$ cat src/rtl/flash_cmd_pkg.sv
// Opcode constants, per-opcode field counts and FSM state encoding shared by the
// SPI flash engine and its opcode lookup.
package flash_cmd_pkg;

  localparam logic [7:0] OP_RDID    = 8'h9F;
  localparam logic [7:0] OP_RDSR1   = 8'h05;
  localparam logic [7:0] OP_RDSR2   = 8'h07;
  localparam logic [7:0] OP_RES     = 8'hAB;
  localparam logic [7:0] OP_RDCR    = 8'h35;
  localparam logic [7:0] OP_WREN    = 8'h06;
  localparam logic [7:0] OP_CE      = 8'hC7;
  localparam logic [7:0] OP_FREAD   = 8'h0B;
  localparam logic [7:0] OP_PGM_REQ = 8'h11;
  localparam logic [7:0] OP_PP      = 8'h02;

  // Byte counts per field: address, dummy, write, read.
  typedef struct packed {
    logic [7:0] wire_op;
    logic [1:0] a;
    logic [1:0] d;
    logic [2:0] w;
    logic [2:0] r;
    logic       valid;
  } cmd_fields_t;

  typedef enum logic [1:0] {
    ST_IDLE  = 2'd0,
    ST_SHIFT = 2'd1,
    ST_CSH   = 2'd2,
    ST_NULL  = 2'd3
  } eng_state_e;

  function automatic logic [47:0] rd_mask(input logic [2:0] r);
    logic [47:0] m;
    case (r)
      3'd1:    m = 48'h0000_0000_00FF;
      3'd2:    m = 48'h0000_0000_FFFF;
      3'd3:    m = 48'h0000_00FF_FFFF;
      3'd4:    m = 48'h0000_FFFF_FFFF;
      3'd5:    m = 48'h00FF_FFFF_FFFF;
      3'd6:    m = 48'hFFFF_FFFF_FFFF;
      default: m = 48'h0000_0000_0000;
    endcase
    return m;
  endfunction

endpackage

$ cat src/rtl/flash_spi_engine_if.sv
// Request/response bundle between the command decoder and the SPI flash engine.
interface flash_spi_engine_if;
  logic [7:0]  MEMCMD;
  logic [23:0] MEMADDR;
  logic [47:0] MEMVAL;
  logic        MEMTRIG;
  logic        MEMQUAD;
  logic [47:0] MEMDATA;
  logic        MEM_CTRL_busy;

  modport master (
    output MEMCMD, MEMADDR, MEMVAL, MEMTRIG, MEMQUAD,
    input  MEMDATA, MEM_CTRL_busy
  );

  modport slave (
    input  MEMCMD, MEMADDR, MEMVAL, MEMTRIG, MEMQUAD,
    output MEMDATA, MEM_CTRL_busy
  );
endinterface

$ cat src/rtl/flash_cmd_lut.sv
// Combinational map from request opcode to wire opcode and field byte counts;
// unknown opcodes come back with valid cleared.
module flash_cmd_lut
  import flash_cmd_pkg::*;
(
  input  logic [7:0]  op,
  output cmd_fields_t fields
);

  // Opcode decode
  always_comb begin
    fields         = '0;
    fields.wire_op = op;
    fields.valid   = 1'b1;
    case (op)
      OP_RDID:                     fields.r = 3'd6;
      OP_RDSR1, OP_RDSR2, OP_RDCR: fields.r = 3'd1;
      OP_RES: begin
        fields.d = 2'd3;
        fields.r = 3'd1;
      end
      OP_WREN, OP_CE:              fields.valid = 1'b1;
      OP_FREAD: begin
        fields.a = 2'd3;
        fields.d = 2'd1;
        fields.r = 3'd6;
      end
      OP_PGM_REQ: begin
        fields.wire_op = OP_PP;
        fields.a       = 2'd3;
        fields.w       = 3'd6;
      end
      default:                     fields.valid = 1'b0;
    endcase
  end

endmodule

$ cat src/rtl/flash_spi_engine.sv
// Single-lane SPI mode-0 flash transaction engine: serialises one opcode/address/
// dummy/write frame per trigger and captures read bytes into MEMDATA.
module flash_spi_engine
  import flash_cmd_pkg::*;
#(
  parameter int unsigned CLK_DIV = 2
) (
  input  logic              CLK,
  input  logic              RST_N,
  flash_spi_engine_if.slave bus,
  output logic              mem_clk,
  output logic              oCS,
  output logic              SI_IO0,
  input  logic              SO_IO1,
  output logic              WP_IO2,
  output logic              HOLD_IO3
);

  localparam logic [15:0] HALF_LAST = 16'(CLK_DIV - 1);
  localparam logic [15:0] CSH_LAST  = 16'(2 * CLK_DIV - 1);

  // Frame is left-aligned so SI is always the MSB and drains to zero after N bits.
  function automatic logic [87:0] build_tx(input logic [7:0] op, input logic [1:0] a,
                                           input logic [1:0] d, input logic [2:0] w,
                                           input logic [23:0] addr, input logic [47:0] val);
    logic [87:0] tx;
    logic [2:0]  ofs;
    tx  = {op, 80'd0};
    ofs = 3'd1 + {1'b0, a} + {1'b0, d};
    if (a != 2'd0) begin
      tx = tx | {8'd0, addr, 56'd0};
    end else begin
      tx = tx;
    end
    if (w != 3'd0) begin
      tx = tx | ({val, 40'd0} >> {1'b0, ofs, 3'b000});
    end else begin
      tx = tx;
    end
    return tx;
  endfunction

  function automatic logic [6:0] frame_bits(input logic [1:0] a, input logic [1:0] d,
                                            input logic [2:0] w, input logic [2:0] r);
    logic [3:0] bytes;
    bytes = 4'd1 + {2'b00, a} + {2'b00, d} + {1'b0, w} + {1'b0, r};
    return {bytes, 3'b000};
  endfunction

  cmd_fields_t fields_s;
  eng_state_e  state_r, state_s;
  logic [15:0] div_r, div_s;
  logic [6:0]  bit_r, bit_s;
  logic [6:0]  nbits_r, nbits_s;
  logic [2:0]  rlen_r, rlen_s;
  logic [87:0] tx_r, tx_s;
  logic [47:0] rx_r, rx_s;
  logic [47:0] data_r, data_s;
  logic        sck_r, sck_s;
  logic        cs_r, cs_s;
  logic        busy_r, busy_s;

  flash_cmd_lut u_lut (
    .op     (bus.MEMCMD),
    .fields (fields_s)
  );

  // Next-state and next-output logic
  always_comb begin
    state_s = state_r;
    div_s   = div_r;
    bit_s   = bit_r;
    nbits_s = nbits_r;
    rlen_s  = rlen_r;
    tx_s    = tx_r;
    rx_s    = rx_r;
    data_s  = data_r;
    sck_s   = sck_r;
    cs_s    = cs_r;
    busy_s  = busy_r;
    case (state_r)
      ST_IDLE: begin
        busy_s = 1'b0;
        cs_s   = 1'b1;
        sck_s  = 1'b0;
        div_s  = 16'd0;
        bit_s  = 7'd0;
        tx_s   = 88'd0;
        if (bus.MEMTRIG) begin
          busy_s = 1'b1;
          if (fields_s.valid) begin
            state_s = ST_SHIFT;
            cs_s    = 1'b0;
            tx_s    = build_tx(fields_s.wire_op, fields_s.a, fields_s.d, fields_s.w,
                               bus.MEMADDR, bus.MEMVAL);
            rx_s    = 48'd0;
            nbits_s = frame_bits(fields_s.a, fields_s.d, fields_s.w, fields_s.r);
            rlen_s  = fields_s.r;
          end else begin
            state_s = ST_NULL;
          end
        end else begin
          state_s = ST_IDLE;
        end
      end
      ST_SHIFT: begin
        if (div_r == HALF_LAST) begin
          div_s = 16'd0;
          if (!sck_r) begin
            sck_s = 1'b1;
            rx_s  = {rx_r[46:0], SO_IO1};
          end else begin
            sck_s = 1'b0;
            tx_s  = {tx_r[86:0], 1'b0};
            if (bit_r == nbits_r - 7'd1) begin
              state_s = ST_CSH;
              cs_s    = 1'b1;
              bit_s   = 7'd0;
            end else begin
              bit_s = bit_r + 7'd1;
            end
          end
        end else begin
          div_s = div_r + 16'd1;
        end
      end
      ST_CSH: begin
        if (div_r == CSH_LAST) begin
          state_s = ST_IDLE;
          busy_s  = 1'b0;
          div_s   = 16'd0;
          if (rlen_r != 3'd0) begin
            data_s = rx_r & rd_mask(rlen_r);
          end else begin
            data_s = data_r;
          end
        end else begin
          div_s = div_r + 16'd1;
        end
      end
      ST_NULL: begin
        state_s = ST_IDLE;
        busy_s  = 1'b0;
      end
      default: begin
        state_s = ST_IDLE;
        busy_s  = 1'b0;
        cs_s    = 1'b1;
        sck_s   = 1'b0;
        tx_s    = 88'd0;
      end
    endcase
  end

  // State and output registers
  always_ff @(posedge CLK or negedge RST_N) begin
    if (!RST_N) begin
      state_r <= ST_IDLE;
      div_r   <= 16'd0;
      bit_r   <= 7'd0;
      nbits_r <= 7'd0;
      rlen_r  <= 3'd0;
      tx_r    <= 88'd0;
      rx_r    <= 48'd0;
      data_r  <= 48'd0;
      sck_r   <= 1'b0;
      cs_r    <= 1'b1;
      busy_r  <= 1'b0;
    end else begin
      state_r <= state_s;
      div_r   <= div_s;
      bit_r   <= bit_s;
      nbits_r <= nbits_s;
      rlen_r  <= rlen_s;
      tx_r    <= tx_s;
      rx_r    <= rx_s;
      data_r  <= data_s;
      sck_r   <= sck_s;
      cs_r    <= cs_s;
      busy_r  <= busy_s;
    end
  end

  assign mem_clk           = sck_r;
  assign oCS               = cs_r;
  assign SI_IO0            = tx_r[87];
  assign WP_IO2            = 1'b1;
  assign HOLD_IO3          = 1'b1;
  assign bus.MEMDATA       = data_r;
  assign bus.MEM_CTRL_busy = busy_r;

endmodule

$ cat src/flat_wrapper.sv
// flat-port wrapper written by rule: the top's interface ports become plain ports
module flash_spi_engine_flat import flash_cmd_pkg::*;
#(
  parameter int unsigned CLK_DIV = 2
)
  (CLK, RST_N, mem_clk, oCS, SI_IO0, SO_IO1, WP_IO2, HOLD_IO3, bus_MEMCMD, bus_MEMADDR, bus_MEMVAL, bus_MEMTRIG, bus_MEMQUAD, bus_MEMDATA, bus_MEM_CTRL_busy);
  flash_spi_engine_if bus_i ();
  input  logic CLK;
  input  logic RST_N;
  output logic mem_clk;
  output logic oCS;
  output logic SI_IO0;
  input  logic SO_IO1;
  output logic WP_IO2;
  output logic HOLD_IO3;
  input wire logic [$bits(bus_i.MEMCMD)-1:0] bus_MEMCMD;
  input wire logic [$bits(bus_i.MEMADDR)-1:0] bus_MEMADDR;
  input wire logic [$bits(bus_i.MEMVAL)-1:0] bus_MEMVAL;
  input wire logic [$bits(bus_i.MEMTRIG)-1:0] bus_MEMTRIG;
  input wire logic [$bits(bus_i.MEMQUAD)-1:0] bus_MEMQUAD;
  output wire logic [$bits(bus_i.MEMDATA)-1:0] bus_MEMDATA;
  output wire logic [$bits(bus_i.MEM_CTRL_busy)-1:0] bus_MEM_CTRL_busy;
  assign bus_i.MEMCMD = bus_MEMCMD;
  assign bus_i.MEMADDR = bus_MEMADDR;
  assign bus_i.MEMVAL = bus_MEMVAL;
  assign bus_i.MEMTRIG = bus_MEMTRIG;
  assign bus_i.MEMQUAD = bus_MEMQUAD;
  assign bus_MEMDATA = bus_i.MEMDATA;
  assign bus_MEM_CTRL_busy = bus_i.MEM_CTRL_busy;
  flash_spi_engine #(.CLK_DIV(CLK_DIV)) u_core (.CLK(CLK), .RST_N(RST_N), .bus(bus_i), .mem_clk(mem_clk), .oCS(oCS), .SI_IO0(SI_IO0), .SO_IO1(SO_IO1), .WP_IO2(WP_IO2), .HOLD_IO3(HOLD_IO3));
endmodule
$ cat config.mk
export PLATFORM = ihp-sg13g2
export DESIGN_NAME = flash_spi_engine_flat
export DESIGN_NICKNAME = d
export VERILOG_FILES = /design/src/rtl/flash_cmd_pkg.sv /design/src/rtl/flash_spi_engine_if.sv /design/src/rtl/flash_cmd_lut.sv /design/src/rtl/flash_spi_engine.sv /design/src/flat_wrapper.sv
export SDC_FILE = /design/constraint.sdc
export NUM_CORES = 1
export LEC_CHECK = 0
export ABC_AREA = 1
export BUFFER_PORTS_ARGS = -buffer_cell sg13g2_buf_2
export CAP_MARGIN = 0
export CORE_MARGIN = 20
export CORE_UTILIZATION = 61
export DETAILED_ROUTE_END_ITERATION = 8
export GPL_ROUTABILITY_DRIVEN = 0
export PLACE_DENSITY_LB_ADDON = 0.12
export SYNTH_ARGS = -nofsm -noshare
export SYNTH_HDL_FRONTEND = slang
export SYNTH_SLANG_ARGS = --single-unit
$ cat constraint.sdc
create_clock -name CLK -period 3.9 [get_ports CLK]
set_input_delay 0.39 -clock CLK [delete_from_list [all_inputs] [get_ports CLK]]
set_output_delay 0.39 -clock CLK [all_outputs]
set_load 0.05 [all_outputs]
$ cat ihp-sg13g2_excerpts/config.mk
# Excerpt of ihp-sg13g2/config.mk
# A value set with ?= is a default, which the design's own settings replace.
export DONT_USE_CELLS += \
sg13g2_lgcp_1 \
sg13g2_sighold \
sg13g2_slgcp_1 \
sg13g2_dfrbp_2
export IO_PLACER_V ?= Metal2
export IO_PLACER_H ?= Metal3
export MIN_ROUTING_LAYER    ?= Metal2
export MAX_ROUTING_LAYER    ?= Metal5
$ cat ihp-sg13g2_excerpts/tech.lef
# Excerpt of ihp-sg13g2/lef/sg13g2_tech.lef
LAYER Metal2
  TYPE ROUTING ;
  DIRECTION VERTICAL ;
  PITCH 0.48 ;
  WIDTH 0.20 ;
END Metal2
LAYER Metal3
  TYPE ROUTING ;
  DIRECTION HORIZONTAL ;
  PITCH 0.42 ;
  WIDTH 0.20 ;
END Metal3
LAYER Metal4
  TYPE ROUTING ;
  DIRECTION VERTICAL ;
  PITCH 0.48 ;
  WIDTH 0.20 ;
END Metal4
LAYER Metal5
  TYPE ROUTING ;
  DIRECTION HORIZONTAL ;
  PITCH 0.42 ;
  WIDTH 0.20 ;
END Metal5
# Excerpt of ihp-sg13g2/lef/sg13g2_stdcell.lef
SITE CoreSite
  CLASS CORE ;
  SIZE 0.48 BY 3.78 ;
END CoreSite
$ cat ihp-sg13g2_excerpts/setRC.tcl
# Excerpt of ihp-sg13g2/setRC.tcl
# Resistance in kohm and capacitance in pF, per um of wire. Final timing uses extracted values instead.
set_layer_rc -layer Metal2 -resistance 2.53519E-03 -capacitance 1.69121E-04
set_layer_rc -layer Metal3 -resistance 1.54329E-03 -capacitance 1.82832E-04
set_layer_rc -layer Metal4 -resistance 6.31424E-04 -capacitance 1.66454E-04
set_layer_rc -layer Metal5 -resistance 6.84051E-04 -capacitance 8.57431E-05
set_wire_rc -signal -resistance 2.07259E-03 -capacitance 1.73072E-04
set_wire_rc -clock -resistance 2.48603E-03 -capacitance 1.44812E-04
$ cat ihp-sg13g2_excerpts/cells.lib
/* Excerpt of the cell library that the flow read, with its values unchanged. It holds, for a
   selection of cell families, the type with the most total area after synthesis (run 1). Some cells
   of the worst setup path after layout (run 1) are included. Delay tables are given for some arcs
   of that path. The other tables are samples, cut to their first index points. Other cells,
   attributes and tables are omitted. */
/* ihp-sg13g2/lib/sg13g2_stdcell_typ_1p20V_25C.lib */
library (sg13g2_stdcell_typ_1p20V_25C) {
  delay_model : table_lookup;
  capacitive_load_unit (1,pf);
  leakage_power_unit : "1pW";
  time_unit : "1ns";
  voltage_unit : "1V";
  nom_temperature : 25;
  nom_voltage : 1.2;
  operating_conditions (sg13g2_stdcell_typ_1p20V_25C) {
    process : 1;
    temperature : 25;
    voltage : 1.2;
  }
  power_lut_template (POWER_7x7ds1) {
    variable_1 : input_transition_time;
    variable_2 : total_output_net_capacitance;
  }
  lu_table_template (TIMING_DELAY_7x7ds1) {
    variable_1 : input_net_transition;
    variable_2 : total_output_net_capacitance;
  }
  power_lut_template (passive_POWER_7x1ds1) {
    variable_1 : input_transition_time;
  }
  cell (sg13g2_dfrbpq_1) {
    area : 48.9888;
    cell_leakage_power : 510.516;
    pin (Q) {
      direction : "output";
      function : "IQ";
    }
    pin (CLK) {
      direction : "input";
      capacitance : 0.00276968;
      internal_power () {
        rise_power (passive_POWER_7x1ds1) {
          index_1 ("0.0186, 0.0966, 0.174");
          values ( \
            "0.0110468, 0.0106605, 0.0106869" \
          );
        }
      }
    }
    pin (D) {
      direction : "input";
      capacitance : 0.00141962;
    }
    pin (RESET_B) {
      direction : "input";
      capacitance : 0.00508666;
    }
    ff (IQ,IQN) {
      clear : "RESET_B'";
      clocked_on : "CLK";
      next_state : "D";
    }
  }
  cell (sg13g2_nand2_1) {
    area : 7.2576;
    cell_leakage_power : 81.2456;
    pin (Y) {
      direction : "output";
      function : "!(A*B)";
      internal_power () {
        related_pin : "B";
        rise_power (POWER_7x7ds1) {
          index_1 ("0.0186, 0.0966, 0.174");
          index_2 ("0.001, 0.0234, 0.039");
          values ( \
            "0.00191815, 0.00206323, 0.00203896", \
            "0.00176814, 0.00192937, 0.00193448", \
            "0.00188254, 0.00186873, 0.00190522" \
          );
        }
      }
    }
    pin (A) {
      direction : "input";
      capacitance : 0.00288593;
    }
    pin (B) {
      direction : "input";
      capacitance : 0.00297812;
    }
  }
  cell (sg13g2_nand4_1) {
    area : 10.8864;
    pin (Y) {
      direction : "output";
      function : "!(A*B*C*D)";
      timing () {
        related_pin : "C";
        timing_sense : negative_unate;
        timing_type : combinational;
        cell_fall (TIMING_DELAY_7x7ds1) {
          index_1 ("0.0186, 0.0966, 0.174, 0.3294, 0.6408, 1.263, 2.5074");
          index_2 ("0.001, 0.0234, 0.039, 0.0648, 0.108, 0.18, 0.3");
          values ( \
            "0.0791897, 0.257114, 0.379621, 0.581898, 0.920276, 1.48483, 2.42468", \
            "0.10484, 0.287102, 0.410026, 0.612881, 0.951772, 1.51633, 2.45636", \
            "0.122763, 0.31317, 0.436788, 0.639716, 0.978718, 1.5433, 2.48382", \
            "0.149237, 0.359991, 0.487556, 0.692292, 1.03187, 1.59691, 2.53813", \
            "0.184844, 0.43981, 0.57861, 0.793643, 1.13878, 1.70466, 2.64554", \
            "0.231357, 0.56474, 0.728882, 0.968928, 1.3381, 1.91894, 2.86522", \
            "0.305536, 0.750595, 0.96008, 1.24848, 1.67121, 2.30329, 3.28792" \
          );
        }
      }
    }
    pin (A) {
      direction : "input";
      capacitance : 0.00287103;
    }
    pin (B) {
      direction : "input";
      capacitance : 0.00301034;
    }
    pin (C) {
      direction : "input";
      capacitance : 0.00302907;
    }
    pin (D) {
      direction : "input";
      capacitance : 0.00299934;
    }
  }
  cell (sg13g2_o21ai_1) {
    area : 9.072;
    cell_leakage_power : 126.64;
    pin (Y) {
      direction : "output";
      function : "!((A1+A2)*B1)";
      timing () {
        related_pin : "A1";
        timing_sense : negative_unate;
        timing_type : combinational;
        cell_rise (TIMING_DELAY_7x7ds1) {
          index_1 ("0.0186, 0.0966, 0.174, 0.3294, 0.6408, 1.263, 2.5074");
          index_2 ("0.001, 0.0234, 0.039, 0.0648, 0.108, 0.18, 0.3");
          values ( \
            "0.0668415, 0.223627, 0.330984, 0.508018, 0.804765, 1.29807, 2.12143", \
            "0.0953483, 0.256032, 0.363672, 0.540956, 0.837477, 1.33134, 2.15476", \
            "0.113884, 0.283765, 0.391799, 0.569293, 0.86581, 1.36012, 2.18272", \
            "0.14018, 0.334521, 0.447091, 0.626565, 0.923634, 1.41808, 2.24234", \
            "0.177062, 0.419033, 0.545726, 0.737104, 1.04045, 1.5361, 2.35958", \
            "0.230108, 0.545586, 0.69841, 0.92049, 1.25197, 1.76604, 2.59242", \
            "0.311662, 0.729801, 0.929623, 1.20332, 1.59581, 2.17108, 3.04503" \
          );
        }
      }
    }
    pin (A1) {
      direction : "input";
      capacitance : 0.00337155;
    }
    pin (A2) {
      direction : "input";
      capacitance : 0.0033406;
    }
    pin (B1) {
      direction : "input";
      capacitance : 0.00320963;
    }
  }
}
---- The excerpt's cells in the synthesized netlist (run 1) ----
cells by type
  cell type                      number  total area (µm²)
  dfrbpq_1                       210     10287.6
  nand2_1                        268     1945.0
  o21ai_1                        207     1877.9
  nand4_1                        8       87.1
  types not in the excerpt (27)  399     3358.3
  total                          1092    17556.0

---- Worst setup path after layout (run 1), arc by arc ----
Loads are pin plus wire capacitance. Wire resistance can move a delay away from a plain table lookup.
start of the path
  path kind ............................... register to register
  launch clock arrival .................... 0.2963 ns
arc by arc
  cell type  pins      edges         wire delay to the input (ns)  slew at the input (ns)  fanout  load (pF)  arc delay (ns)  arrival at the output (ns)
  dfrbpq_1   CLK -> Q  rise -> fall  0.0000                        0.0256                  1       0.0052     0.1680          0.4644
  inv_1      A -> Y    fall -> rise  0.0001                        0.0258                  4       0.0187     0.0747          0.5391
  nand4_1    C -> Y    rise -> fall  0.0002                        0.0822                  1       0.0056     0.1373          0.6766
  nor3_1     C -> Y    fall -> rise  0.0001                        0.0991                  1       0.0070     0.1351          0.8118
  nand3_1    A -> Y    rise -> fall  0.0001                        0.1302                  3       0.0133     0.1619          0.9738
  nand3b_1   A_N -> Y  fall -> fall  0.0002                        0.1417                  2       0.0115     0.1834          1.1574
  nand2_1    A -> Y    fall -> rise  0.0002                        0.1201                  5       0.0226     0.1362          1.2937
  nand3_1    A -> Y    rise -> fall  0.0002                        0.1193                  7       0.0328     0.2841          1.5781
  buf_1      A -> X    fall -> fall  0.0006                        0.2874                  8       0.0438     0.2314          1.8100
  buf_1      A -> X    fall -> fall  0.0004                        0.1419                  6       0.0244     0.1569          1.9673
  buf_1      A -> X    fall -> fall  0.0002                        0.0828                  7       0.0289     0.1483          2.1158
  buf_1      A -> X    fall -> fall  0.0001                        0.0957                  8       0.0293     0.1549          2.2707
  o21ai_1    A1 -> Y   fall -> rise  0.0001                        0.0968                  1       0.0020     0.1029          2.3737
end of the path
  arrival ................................. 2.3737 ns
  required time ........................... 4.0701 ns
  path slack .............................. 1.6964 ns

==> results.yml, run 1 <==
status:
  status: "complete, no violations"
clock_tree:
  ctsHtreeMaxLevel: 2
  ctsHoldBuffers: 0
  cts_num_sinks: 210
  cts_resized: 0
  postCtsSetupBuffers: 0
  cts_tree: "built"
  worstSkewPairLatency_ps: 300
  cts-root-buf: "buf_8"
  clkTransAtPathRegs_ps: 30
  cts_buffers: 32
  cts_buffer_depth: 3
power_and_ir_drop:
  finalPower_mw: 5.66
  p_leak_nw: 608
  vdd_drop_max_uv: 10800
  p_per_area_mw_per_mm2: 277
final_layout:
  final_nets: 1398
  fill_cells: 1277
  diodes: 0
  finalNonFillerCells: 1313
  drive_gt1_share_pct: 13.7
  area_growth_pct: 16.4
placement:
  dp.cells: 1279
  io_buffers: 135
  dp_hpwl_mm: 22.7
detailed_routing:
  dr.max_layer_used: "Metal4"
  final_antenna_net_count: 0
  via_per_inst: 5.86
  wirelength_mm: 29.9
  vias: 7689
  wl_metal3_mm: 13.7
  firstDrtPassIters: 6
  metal4_length_um: 679
  metal2Wirelength_mm: 15.5
  wl_per_cell_um: 22.8
  drc: 0
  drt_iter0_drc: 387
synth:
  ys.warnings.count: 1
  seq_area_frac_synth_pct: 58.6
  syn-instance-count: 1092
  synth.area.top_cells: "dfrbpq_1 (59%), nand2_1 (11%), o21ai_1 (11%), inv_1 (3.7%), a22oi_1 (3.2%)"
  yosysMostFrequentCell: "nand2_1"
  synth-seq-cells: 210
  syn_avg_cell_area_um2: 16.1
  synth_commonest_cells: "nand2_1 (268), dfrbpq_1 (210), o21ai_1 (207), inv_1 (118), a22oi_1 (51)"
  ys_types: 31
  syn_area_mm2: 0.0176
  yosysTopAreaCellShare_pct: 58.6
  yosysTopAreaCell: "dfrbpq_1"
  synth_flop_cell: "dfrbpq_1"
global_routing:
  grtUsageTotal_pct: 9.01
  grt_pass1_wl_mm: 48.1
  grt_max_degree: 9
  grt_pass1_vias: 7813
  antenna_found_initial: 0
  overflow: 0
floorplanning:
  rows: 44
  core_area_mm2: 0.0282
  ios: 139
  dieArea_mm2: 0.0440
  num_tap_cells: 0
  die_h_um: 210
  die_x_um: 210
  start_util_pct: 62.3
worst_setup_path:
  crit_path_cell_trace: "inv_1 -> nand4_1 -> nor3_1 -> nand3_1 -> nand3b_1 -> nand2_1 -> nand3_1 -> buf_1 -> buf_1 -> buf_1 -> buf_1 -> o21ai_1"
  critPathSlowestCell: "nand3_1"
  cp_num_buf_inv: 5
  slowest_delay_ps: 280
  crit_fanout: 8
  crit_required_ps: 4070
  end_kind: "flop"
  cpLargestDelayFamily: "simple AND/OR/NAND/NOR gates"
  crit_arrival_ps: 2370
  timing.critical_path.mode_cell: "buf_1"
  critical_path_class: "flop to flop"
  worstSetupStartpointType: "flop"
sta:
  slew_headroom_pct: 82.9
  setup_viol: 0
  worst_pin_slew_ps: 429
  min_period_over_period_pct: 56.5
  tns_ps: 0
  fin_skew_ps: 6.89
  fmax_ghz: 0.454
  rsz0062_at_grt: "no"
  drv_fanout: 0
  drv_slew: 0
  hold_viol: 0
  fin_crit_ps: 2200
flow_run:
  cap_violations: 0
min_path:
  holdCritPathClass: "input pin to flop"
-- final cells by class --
cell class | count | area, µm² | share of cell area [%]
Clock buffer | 34 | 1430 | 7.01
Inverter | 119 | 650 | 3.18
Multi-Input combinational cell | 688 | 5920 | 29.0
Sequential cell | 210 | 10300 | 50.3
Tie cell | 2 | 14.5 | 0.0710
Timing Repair Buffer | 260 | 2130 | 10.4
-- through the flow --
stage	utilization, %	setup slack, ps	instance area, µm²	hold slack, ps
5_1_grt	72.5	1450	20400	253
6_report	72.5	1700	20400	274
3_3_place_gp	67.4	1590	19000	273
2_1_floorplan	-	2390	17600	262
4_1_cts	72.5	1680	20400	251
3_5_place_dp	67.4	1580	19000	281
-- worst register-to-register path, stage delays in order (launching register included) --
cell      delay [ps]
dfrbpq_1         170
inv_1             70
nand4_1          140
nor3_1           140
nand3_1          160
nand3b_1         180
nand2_1          140
nand3_1          280
buf_1            230
buf_1            160
buf_1            150
buf_1            150
o21ai_1          100
-- per-layer routing --
| layer | global-route usage, % | up-vias |
|---|---|---|
| Metal3 | 14.8 | 125 |
| Metal1 | - | 4207 |
| Metal4 | 0.121 | 0 |
| Metal5 | 0 | - |
| Metal2 | 21.9 | 3357 |
-- flip-flops by register name, indices dropped and copies added (netlist names) --
| signal | count |
|---|---|
| u_core.tx_r | 80 |
| u_core.oCS | 1 |
| u_core.nbits_r | 4 |
| u_core.bus.MEM_CTRL_busy | 1 |
| u_core.div_r | 16 |
| u_core.bit_r | 7 |
| u_core.bus.MEMDATA | 48 |
| u_core.rlen_r | 2 |
| u_core.state_r | 2 |
| u_core.mem_clk | 1 |
| u_core.rx_r | 48 |
-- where the power goes --
group          switching (mW)  internal [mW]  total, mW
Combinational           0.260          0.194      0.454
Clock                   0.589           1.17       1.76
Sequential              0.105           3.35       3.45
-- cell usage in the layout, fill, tap and decap left out, drive strengths merged, types with 4 or more instances in the layout --
cell type and count:
nand2b 8, nor4 7, nor3 9, nand2 271, o21ai 207, nand3b 4
inv 119, a21oi 25, dfrbpq 210, a22oi 51, buf 294, nor2 34
nand4 8, nand3 49
-- cells by family (layout without fill, tap and decap cells) --
group                     after synthesis  count (layout)  share of synthesized area [%]
AOI/OAI and AO/OA                     286             286                           15.4
xor gates and xnor gates                3               3                          0.248
buffers and inverters                 193             413                           7.64
and+or+nand+nor                       399             399                           18.1
other                                   1               2                         0.0413
DFF                                   210             210                           58.6
-- path summary, 6_finish.rpt --
path	from	endpoint	slack, ps	cells after the start
setup / recovery	u_core.div_r[12]$_DFFE_PN0P_	u_core.tx_r[38]$_DFFE_PN0P_	1700	12
hold / removal	bus_MEMVAL[0]	u_core.tx_r[8]$_DFFE_PN0P_	270	3
setup reg to reg	u_core.div_r[12]$_DFFE_PN0P_	u_core.tx_r[38]$_DFFE_PN0P_	1700	12
hold reg to reg	u_core.bus.MEMDATA[26]$_DFFE_PN0P_	u_core.bus.MEMDATA[26]$_DFFE_PN0P_	280	2
max in group asynchronous	RST_N	u_core.bus.MEMDATA[28]$_DFFE_PN0P_	2440	6
min in group asynchronous	RST_N	u_core.rx_r[4]$_DFFE_PN0P_	340	1
Power figures use the tool's default switching activity.
==> inputs of run 2 (changes only) <==
--- a/config.mk
+++ b/config.mk
@@ -9,7 +9,7 @@
 export BUFFER_PORTS_ARGS = -buffer_cell sg13g2_buf_2
 export CAP_MARGIN = 0
 export CORE_MARGIN = 20
-export CORE_UTILIZATION = 61
+export CORE_UTILIZATION = 57
 export DETAILED_ROUTE_END_ITERATION = 8
 export GPL_ROUTABILITY_DRIVEN = 0
 export PLACE_DENSITY_LB_ADDON = 0.12
==> constraint.sdc (replaced) <==
create_clock -name CLK -period 2.3 [get_ports CLK]
set_input_delay 0.23 -clock CLK [delete_from_list [all_inputs] [get_ports CLK]]
set_output_delay 0.23 -clock CLK [all_outputs]
set_load 0.05 [all_outputs]
==> run 2 against run 1 <==
Count of clock-buffer cells in the layout stayed put. Wire length is 0.49% higher. Via count is 0.38% higher.
==> results.yml, run 2 (synthesis results as in run 1) <==
status:
  status: "complete, no violations"
clock_tree:
  worstSkewPairLatency_ps: 300
  cts_buffers: 32
  postCtsSetupBuffers: 0
  ctsHtreeMaxLevel: 2
  cts_resized: 0
  cts_buffer_depth: 3
  cts_tree: "built"
  cts_num_sinks: 210
  cts-root-buf: "buf_8"
  clkTransAtPathRegs_ps: 30
  ctsHoldBuffers: 0
final_layout:
  area_growth_pct: 17.1
  diodes: 0
  fill_cells: 1418
  largest_reg_flops: 80
  largest_register: "u_core.tx_r"
  drive_gt1_share_pct: 15.0
  final_nets: 1407
  layout_commonest_cell: "nand2_1"
  final_cell_mix: "nand2_1 (268), dfrbpq_1 (210), o21ai_1 (207), buf_2 (149), inv_1 (118)"
global_routing:
  grt_pass1_vias: 7753
  overflow: 0
  grtUsageTotal_pct: 8.57
  grt_pass1_wl_mm: 47.9
  grt_max_degree: 9
  antenna_found_initial: 0
sta:
  rsz0062_at_grt: "no"
  fin_skew_ps: 9.11
  drv_slew: 0
  setup_viol: 0
  worst_pin_slew_ps: 433
  fmax_ghz: 0.515
  tns_ps: 0
  slew_headroom_pct: 82.7
  min_period_over_period_pct: 84.4
  hold_ws_ps: 103
  hold_viol: 0
  drv_fanout: 0
  fin_crit_ps: 1940
floorplanning:
  num_tap_cells: 0
  ios: 139
  die_x_um: 216
  core_area_mm2: 0.0298
  rows: 45
  die_h_um: 216
  start_util_pct: 58.9
  dieArea_mm2: 0.0464
power_and_ir_drop:
  p_per_area_mw_per_mm2: 468
  p_leak_nw: 700
  vdd_drop_max_uv: 11200
worst_setup_path:
  crit_required_ps: 2470
  critical_path_class: "flop to flop"
  crit_fanout: 8
  crit_arrival_ps: 2110
  slowest_delay_ps: 320
  critPathSlowestCell: "nand3_1"
  timing.critical_path.mode_cell: "nand3_1"
  crit_path_cell_trace: "inv_1 -> nand4_1 -> nor3_1 -> nand3_1 -> nand3b_1 -> nand2_1 -> nand3_1 -> buf_2 -> buf_1 -> nand2_1 -> nand3_1"
  worstSetupStartpointType: "flop"
  end_kind: "flop"
detailed_routing:
  wl_per_cell_um: 22.7
  metal2Wirelength_mm: 15.8
  final_antenna_net_count: 0
  vias: 7718
  via_per_inst: 5.84
  wl_metal3_mm: 13.9
  metal4_length_um: 404
  drc: 0
  firstDrtPassIters: 4
  wirelength_mm: 30.0
  drt_iter0_drc: 332
placement:
  io_buffers: 135
  dp_hpwl_mm: 22.9
min_path:
  holdCritPathClass: "input pin to flop"
flow_run:
  cap_violations: 0
-- run 2: cell types whose count changed in the layout (fill, tap and decap cells not counted), sizes merged --
| cell | change |
|---|---|
| buf | +9 |
-- run 2: worst max-delay path, delay by kind of cell, from the launching register on --
kind | cells | cell delay, ps
buf+inv | 3 | 420
simple gates | 8 | 1220
flops | 1 | 160
-- run 2: per-layer routing --
layer	vias up	part of all wire, %	track usage, %
Metal2	3399	53	20.7
Metal1	4227	-	-
Metal3	92	46	14.2
Metal5	-	0	0
Metal4	0	1.3	0
-- run 2: through the flow --
stage | setup slack [ps] | area [µm²] | util, % | cells | power, mW
after floorplan | 912 | 17600 | - | 1093 | 6.38
after global placement | 361 | 19100 | 64.2 | 1288 | 6.62
after detailed placement | 305 | 19100 | 64.2 | 1288 | 6.66
after CTS | 358 | 20600 | 69.0 | 1322 | 9.65
after global routing | 114 | 20600 | 69.0 | 1322 | 9.91
final | 359 | 20600 | 69.0 | 1322 | 9.62
-- run 2: layout make-up --
class	instances	area [µm²]	area share [%]
Tie cell	2	14.5	0.0706
Clock buffer	34	1430	6.97
Timing Repair Buffer	269	2260	11.0
Sequential cell	210	10300	50.0
Inverter	119	650	3.16
Multi-Input combinational cell	688	5920	28.8
-- run 2: path summary, 6_finish.rpt --
check | start | end | slack [ps] | cells after the start
worst max-delay path | u_core.div_r[12]$_DFFE_PN0P_ | u_core.tx_r[87]$_DFFE_PN0P_ | 360 | 11
worst min-delay path | bus_MEMVAL[0] | u_core.tx_r[8]$_DFFE_PN0P_ | 100 | 3
worst max register to register | u_core.div_r[12]$_DFFE_PN0P_ | u_core.tx_r[87]$_DFFE_PN0P_ | 360 | 11
worst min register to register | u_core.bus.MEMDATA[47]$_DFFE_PN0P_ | u_core.bus.MEMDATA[47]$_DFFE_PN0P_ | 290 | 2
max in group asynchronous | RST_N | u_core.tx_r[13]$_DFFE_PN0P_ | 1400 | 4
min in group asynchronous | RST_N | u_core.tx_r[75]$_DFFE_PN0P_ | 170 | 1
-- run 2: where the power goes --
part	switching [mW]	total (mW)	internal [mW]
clock network	1.02	3.00	1.98
logic	0.430	0.762	0.332
registers	0.181	5.85	5.67
total	1.63	9.62	7.98
==> inputs of run 3 (changes only) <==
--- a/config.mk
+++ b/config.mk
@@ -5,11 +5,11 @@
 export SDC_FILE = /design/constraint.sdc
 export NUM_CORES = 1
 export LEC_CHECK = 0
-export ABC_AREA = 1
+export ABC_AREA = 0
 export BUFFER_PORTS_ARGS = -buffer_cell sg13g2_buf_2
 export CAP_MARGIN = 0
 export CORE_MARGIN = 20
-export CORE_UTILIZATION = 57
+export CORE_UTILIZATION = 52
 export DETAILED_ROUTE_END_ITERATION = 8
 export GPL_ROUTABILITY_DRIVEN = 0
 export PLACE_DENSITY_LB_ADDON = 0.12
==> constraint.sdc (replaced) <==
create_clock -name CLK -period 1.6 [get_ports CLK]
set_input_delay 0.16 -clock CLK [delete_from_list [all_inputs] [get_ports CLK]]
set_output_delay 0.16 -clock CLK [all_outputs]
set_load 0.05 [all_outputs]
==> run 3 against run 2 <==
Wire length up 7.4%. Count of clock-buffer cells in the layout unchanged. Critical endpoint is now u_core.tx_r[85]$_DFFE_PN0P_. Utilization decreased by 4.8 points. Flip-flop and latch count unchanged. Critical path depth fell by 3.
==> results.yml, run 3 <==
final_layout:
  diodes: 0
  final_nets: 1370
  final_core_util_pct: 64.3
  largest_register: "u_core.tx_r"
  final_cell_mix: "dfrbpq_1 (209), buf_2 (160), nand2_1 (127), o21ai_1 (125)"
  layout_commonest_cell: "dfrbpq_1"
  largest_reg_flops: 80
  finalNonFillerCells: 1285
  drive_gt1_share_pct: 19.5
  area_growth_pct: 20.8
synth:
  syn_area_mm2: 0.0179
  yosysTopAreaCell: "dfrbpq_1"
  syn-instance-count: 1022
  ys_types: 34
  synth.area.top_cells: "dfrbpq_1 (58%), a22oi_1 (6.6%), o21ai_1 (6.3%), nand2_1 (5.2%), inv_1 (3.3%)"
  yosysMostFrequentCell: "dfrbpq_1"
  synth_commonest_cells: "dfrbpq_1 (210), nand2_1 (127), o21ai_1 (125), inv_1 (110), a22oi_1 (108)"
  synth-seq-cells: 210
  yosysTopAreaCellShare_pct: 57.5
  ys.warnings.count: 1
  synth_flop_cell: "dfrbpq_1"
  seq_area_frac_synth_pct: 57.5
  syn_avg_cell_area_um2: 17.5
detailed_routing:
  wl_per_cell_um: 25.1
  firstDrtPassIters: 4
  metal4_length_um: 577
  via_per_inst: 5.97
  wl_metal3_mm: 14.2
  drt_iter0_drc: 387
  metal2Wirelength_mm: 17.4
  drc: 0
  vias: 7675
  final_antenna_net_count: 0
  wirelength_mm: 32.2
flow_run:
  cap_violations: 0
clock_tree:
  cts_buffers: 32
  cts_num_sinks: 210
  cts_buffer_depth: 3
  cts_tree: "built"
  cts-root-buf: "buf_8"
  worstSkewPairLatency_ps: 300
  ctsHoldBuffers: 0
  ctsHtreeMaxLevel: 2
  clkTransAtPathRegs_ps: 30
power_and_ir_drop:
  p_per_area_mw_per_mm2: 744
  finalPower_mw: 16.1
  p_leak_nw: 900
  vdd_drop_max_uv: 9430
floorplanning:
  start_util_pct: 53.2
  rows: 48
  dieArea_mm2: 0.0508
  die_x_um: 225
  die_h_um: 225
  num_tap_cells: 0
  core_area_mm2: 0.0336
  ios: 139
worst_setup_path:
  crit_arrival_ps: 1710
  crit_required_ps: 1790
  critical_path_class: "flop to flop"
  end_kind: "flop"
  worstSetupStartpointType: "flop"
  crit_fanout: 8
sta:
  hold_viol: 0
  drv_fanout: 0
  drv_slew: 0
  fmax_ghz: 0.655
  worst_pin_slew_ps: 257
  hold_ws_ps: 36.8
  slew_headroom_pct: 89.7
  fin_crit_ps: 1530
  fin_ws_ps: 73.1
  min_period_over_period_pct: 95.4
  fin_skew_ps: 11.1
  setup_viol: 0
global_routing:
  overflow: 0
  grtUsageTotal_pct: 8.25
  antenna_found_initial: 0
  grt_max_degree: 9
  grt_pass1_vias: 7841
  grt_pass1_wl_mm: 50.9
placement:
  io_buffers: 135
  dp_hpwl_mm: 24.6
  dp.cells: 1245
  pre_cts_slack_ps: 10.5
min_path:
  holdCritPathClass: "input pin to flop"
status:
  status: "complete, no violations"
==> run 3: changes by cell type in the layout (fill, tap and decap cells not counted), sizes merged, moves of 7 or more <==
cell	previous run	this run
nand2	271	128
o21ai	207	125
a22oi	51	108
buf	303	345
nand3	49	9
mux2	0	33
a21o	3	32
and2	3	30
inv	119	110
nor4	7	16
or2	0	8
nor2	34	41
xor2	0	7
==> run 3: per-layer routing <==
metal | track usage, % | part of all wire (%) | up-vias
Metal5 | 0 | 0 | -
Metal4 | 0.0861 | 1.8 | 0
Metal3 | 13.3 | 44 | 128
Metal2 | 20.4 | 54 | 3364
Metal1 | - | - | 4183
==> run 3: report_power, final <==
| group | total [mW] | internal (mW) | switching [mW] |
|---|---|---|---|
| clock | 4.33 | 2.85 | 1.49 |
| combinational | 3.07 | 1.35 | 1.72 |
| sequential | 8.67 | 8.25 | 0.426 |
| total | 16.1 | 12.4 | 3.63 |
==> run 3: cells by family after synthesis <==
logic type | Yosys count | synth area share (%)
compound gates | 293 | 16.8
simple gates | 281 | 13.5
mux | 33 | 3.35
xor+xnor | 11 | 0.893
buf+inv | 193 | 7.95
other cells | 1 | 0.0406
flops | 210 | 57.5
==> run 3: worst max-delay path, cell delays in order (launching register included) <==
cell and delay [ps]:
dfrbpq_1 210, or4_1 220, or3_1 190, nor4_2 180, or2_1 140, buf_8 100
buf_2 100, mux2_1 170, a21o_1 110
==> run 3: layout make-up <==
cell class              instances  area (µm²)
fillers                      1632       12000
flip-flops and latches        210       10300
multi-input cells             618        6210
repair buffers                311        3050
clock buffers                  34        1430
inverters                     110         599
tie cells                       2        14.5
==> run 3: path summary, 6_finish.rpt <==
path | from | to | slack [ps] | depth (start not counted)
worst max register to register | u_core.div_r[4]$_DFFE_PN0P_ | u_core.tx_r[85]$_DFFE_PN0P_ | 70 | 8
worst min register to register | u_core.tx_r[14]$_DFFE_PN0P_ | u_core.tx_r[14]$_DFFE_PN0P_ | 280 | 2
worst min-delay path | bus_MEMVAL[0] | u_core.tx_r[8]$_DFFE_PN0P_ | 40 | 3
max in group asynchronous | RST_N | u_core.rx_r[36]$_DFFE_PN0P_ | 840 | 5
worst max-delay path | u_core.div_r[4]$_DFFE_PN0P_ | u_core.tx_r[85]$_DFFE_PN0P_ | 70 | 8
min in group asynchronous | RST_N | u_core.tx_r[67]$_DFFE_PN0P_ | 200 | 2
==> run 3: repair_timing <==
item	in CTS	in global routing
setup buffers	0	6
endpoints found under the setup margin	0	149
gates resized for setup	0	10
==> run 3: metrics by stage <==
step                cell area (µm²)  TNS [ps]
finish                        21600         0
detailed placement            20100         0
CTS                           21500         0
global placement              20100         0
floorplan                     17900         0
global route                  21600     -4.66
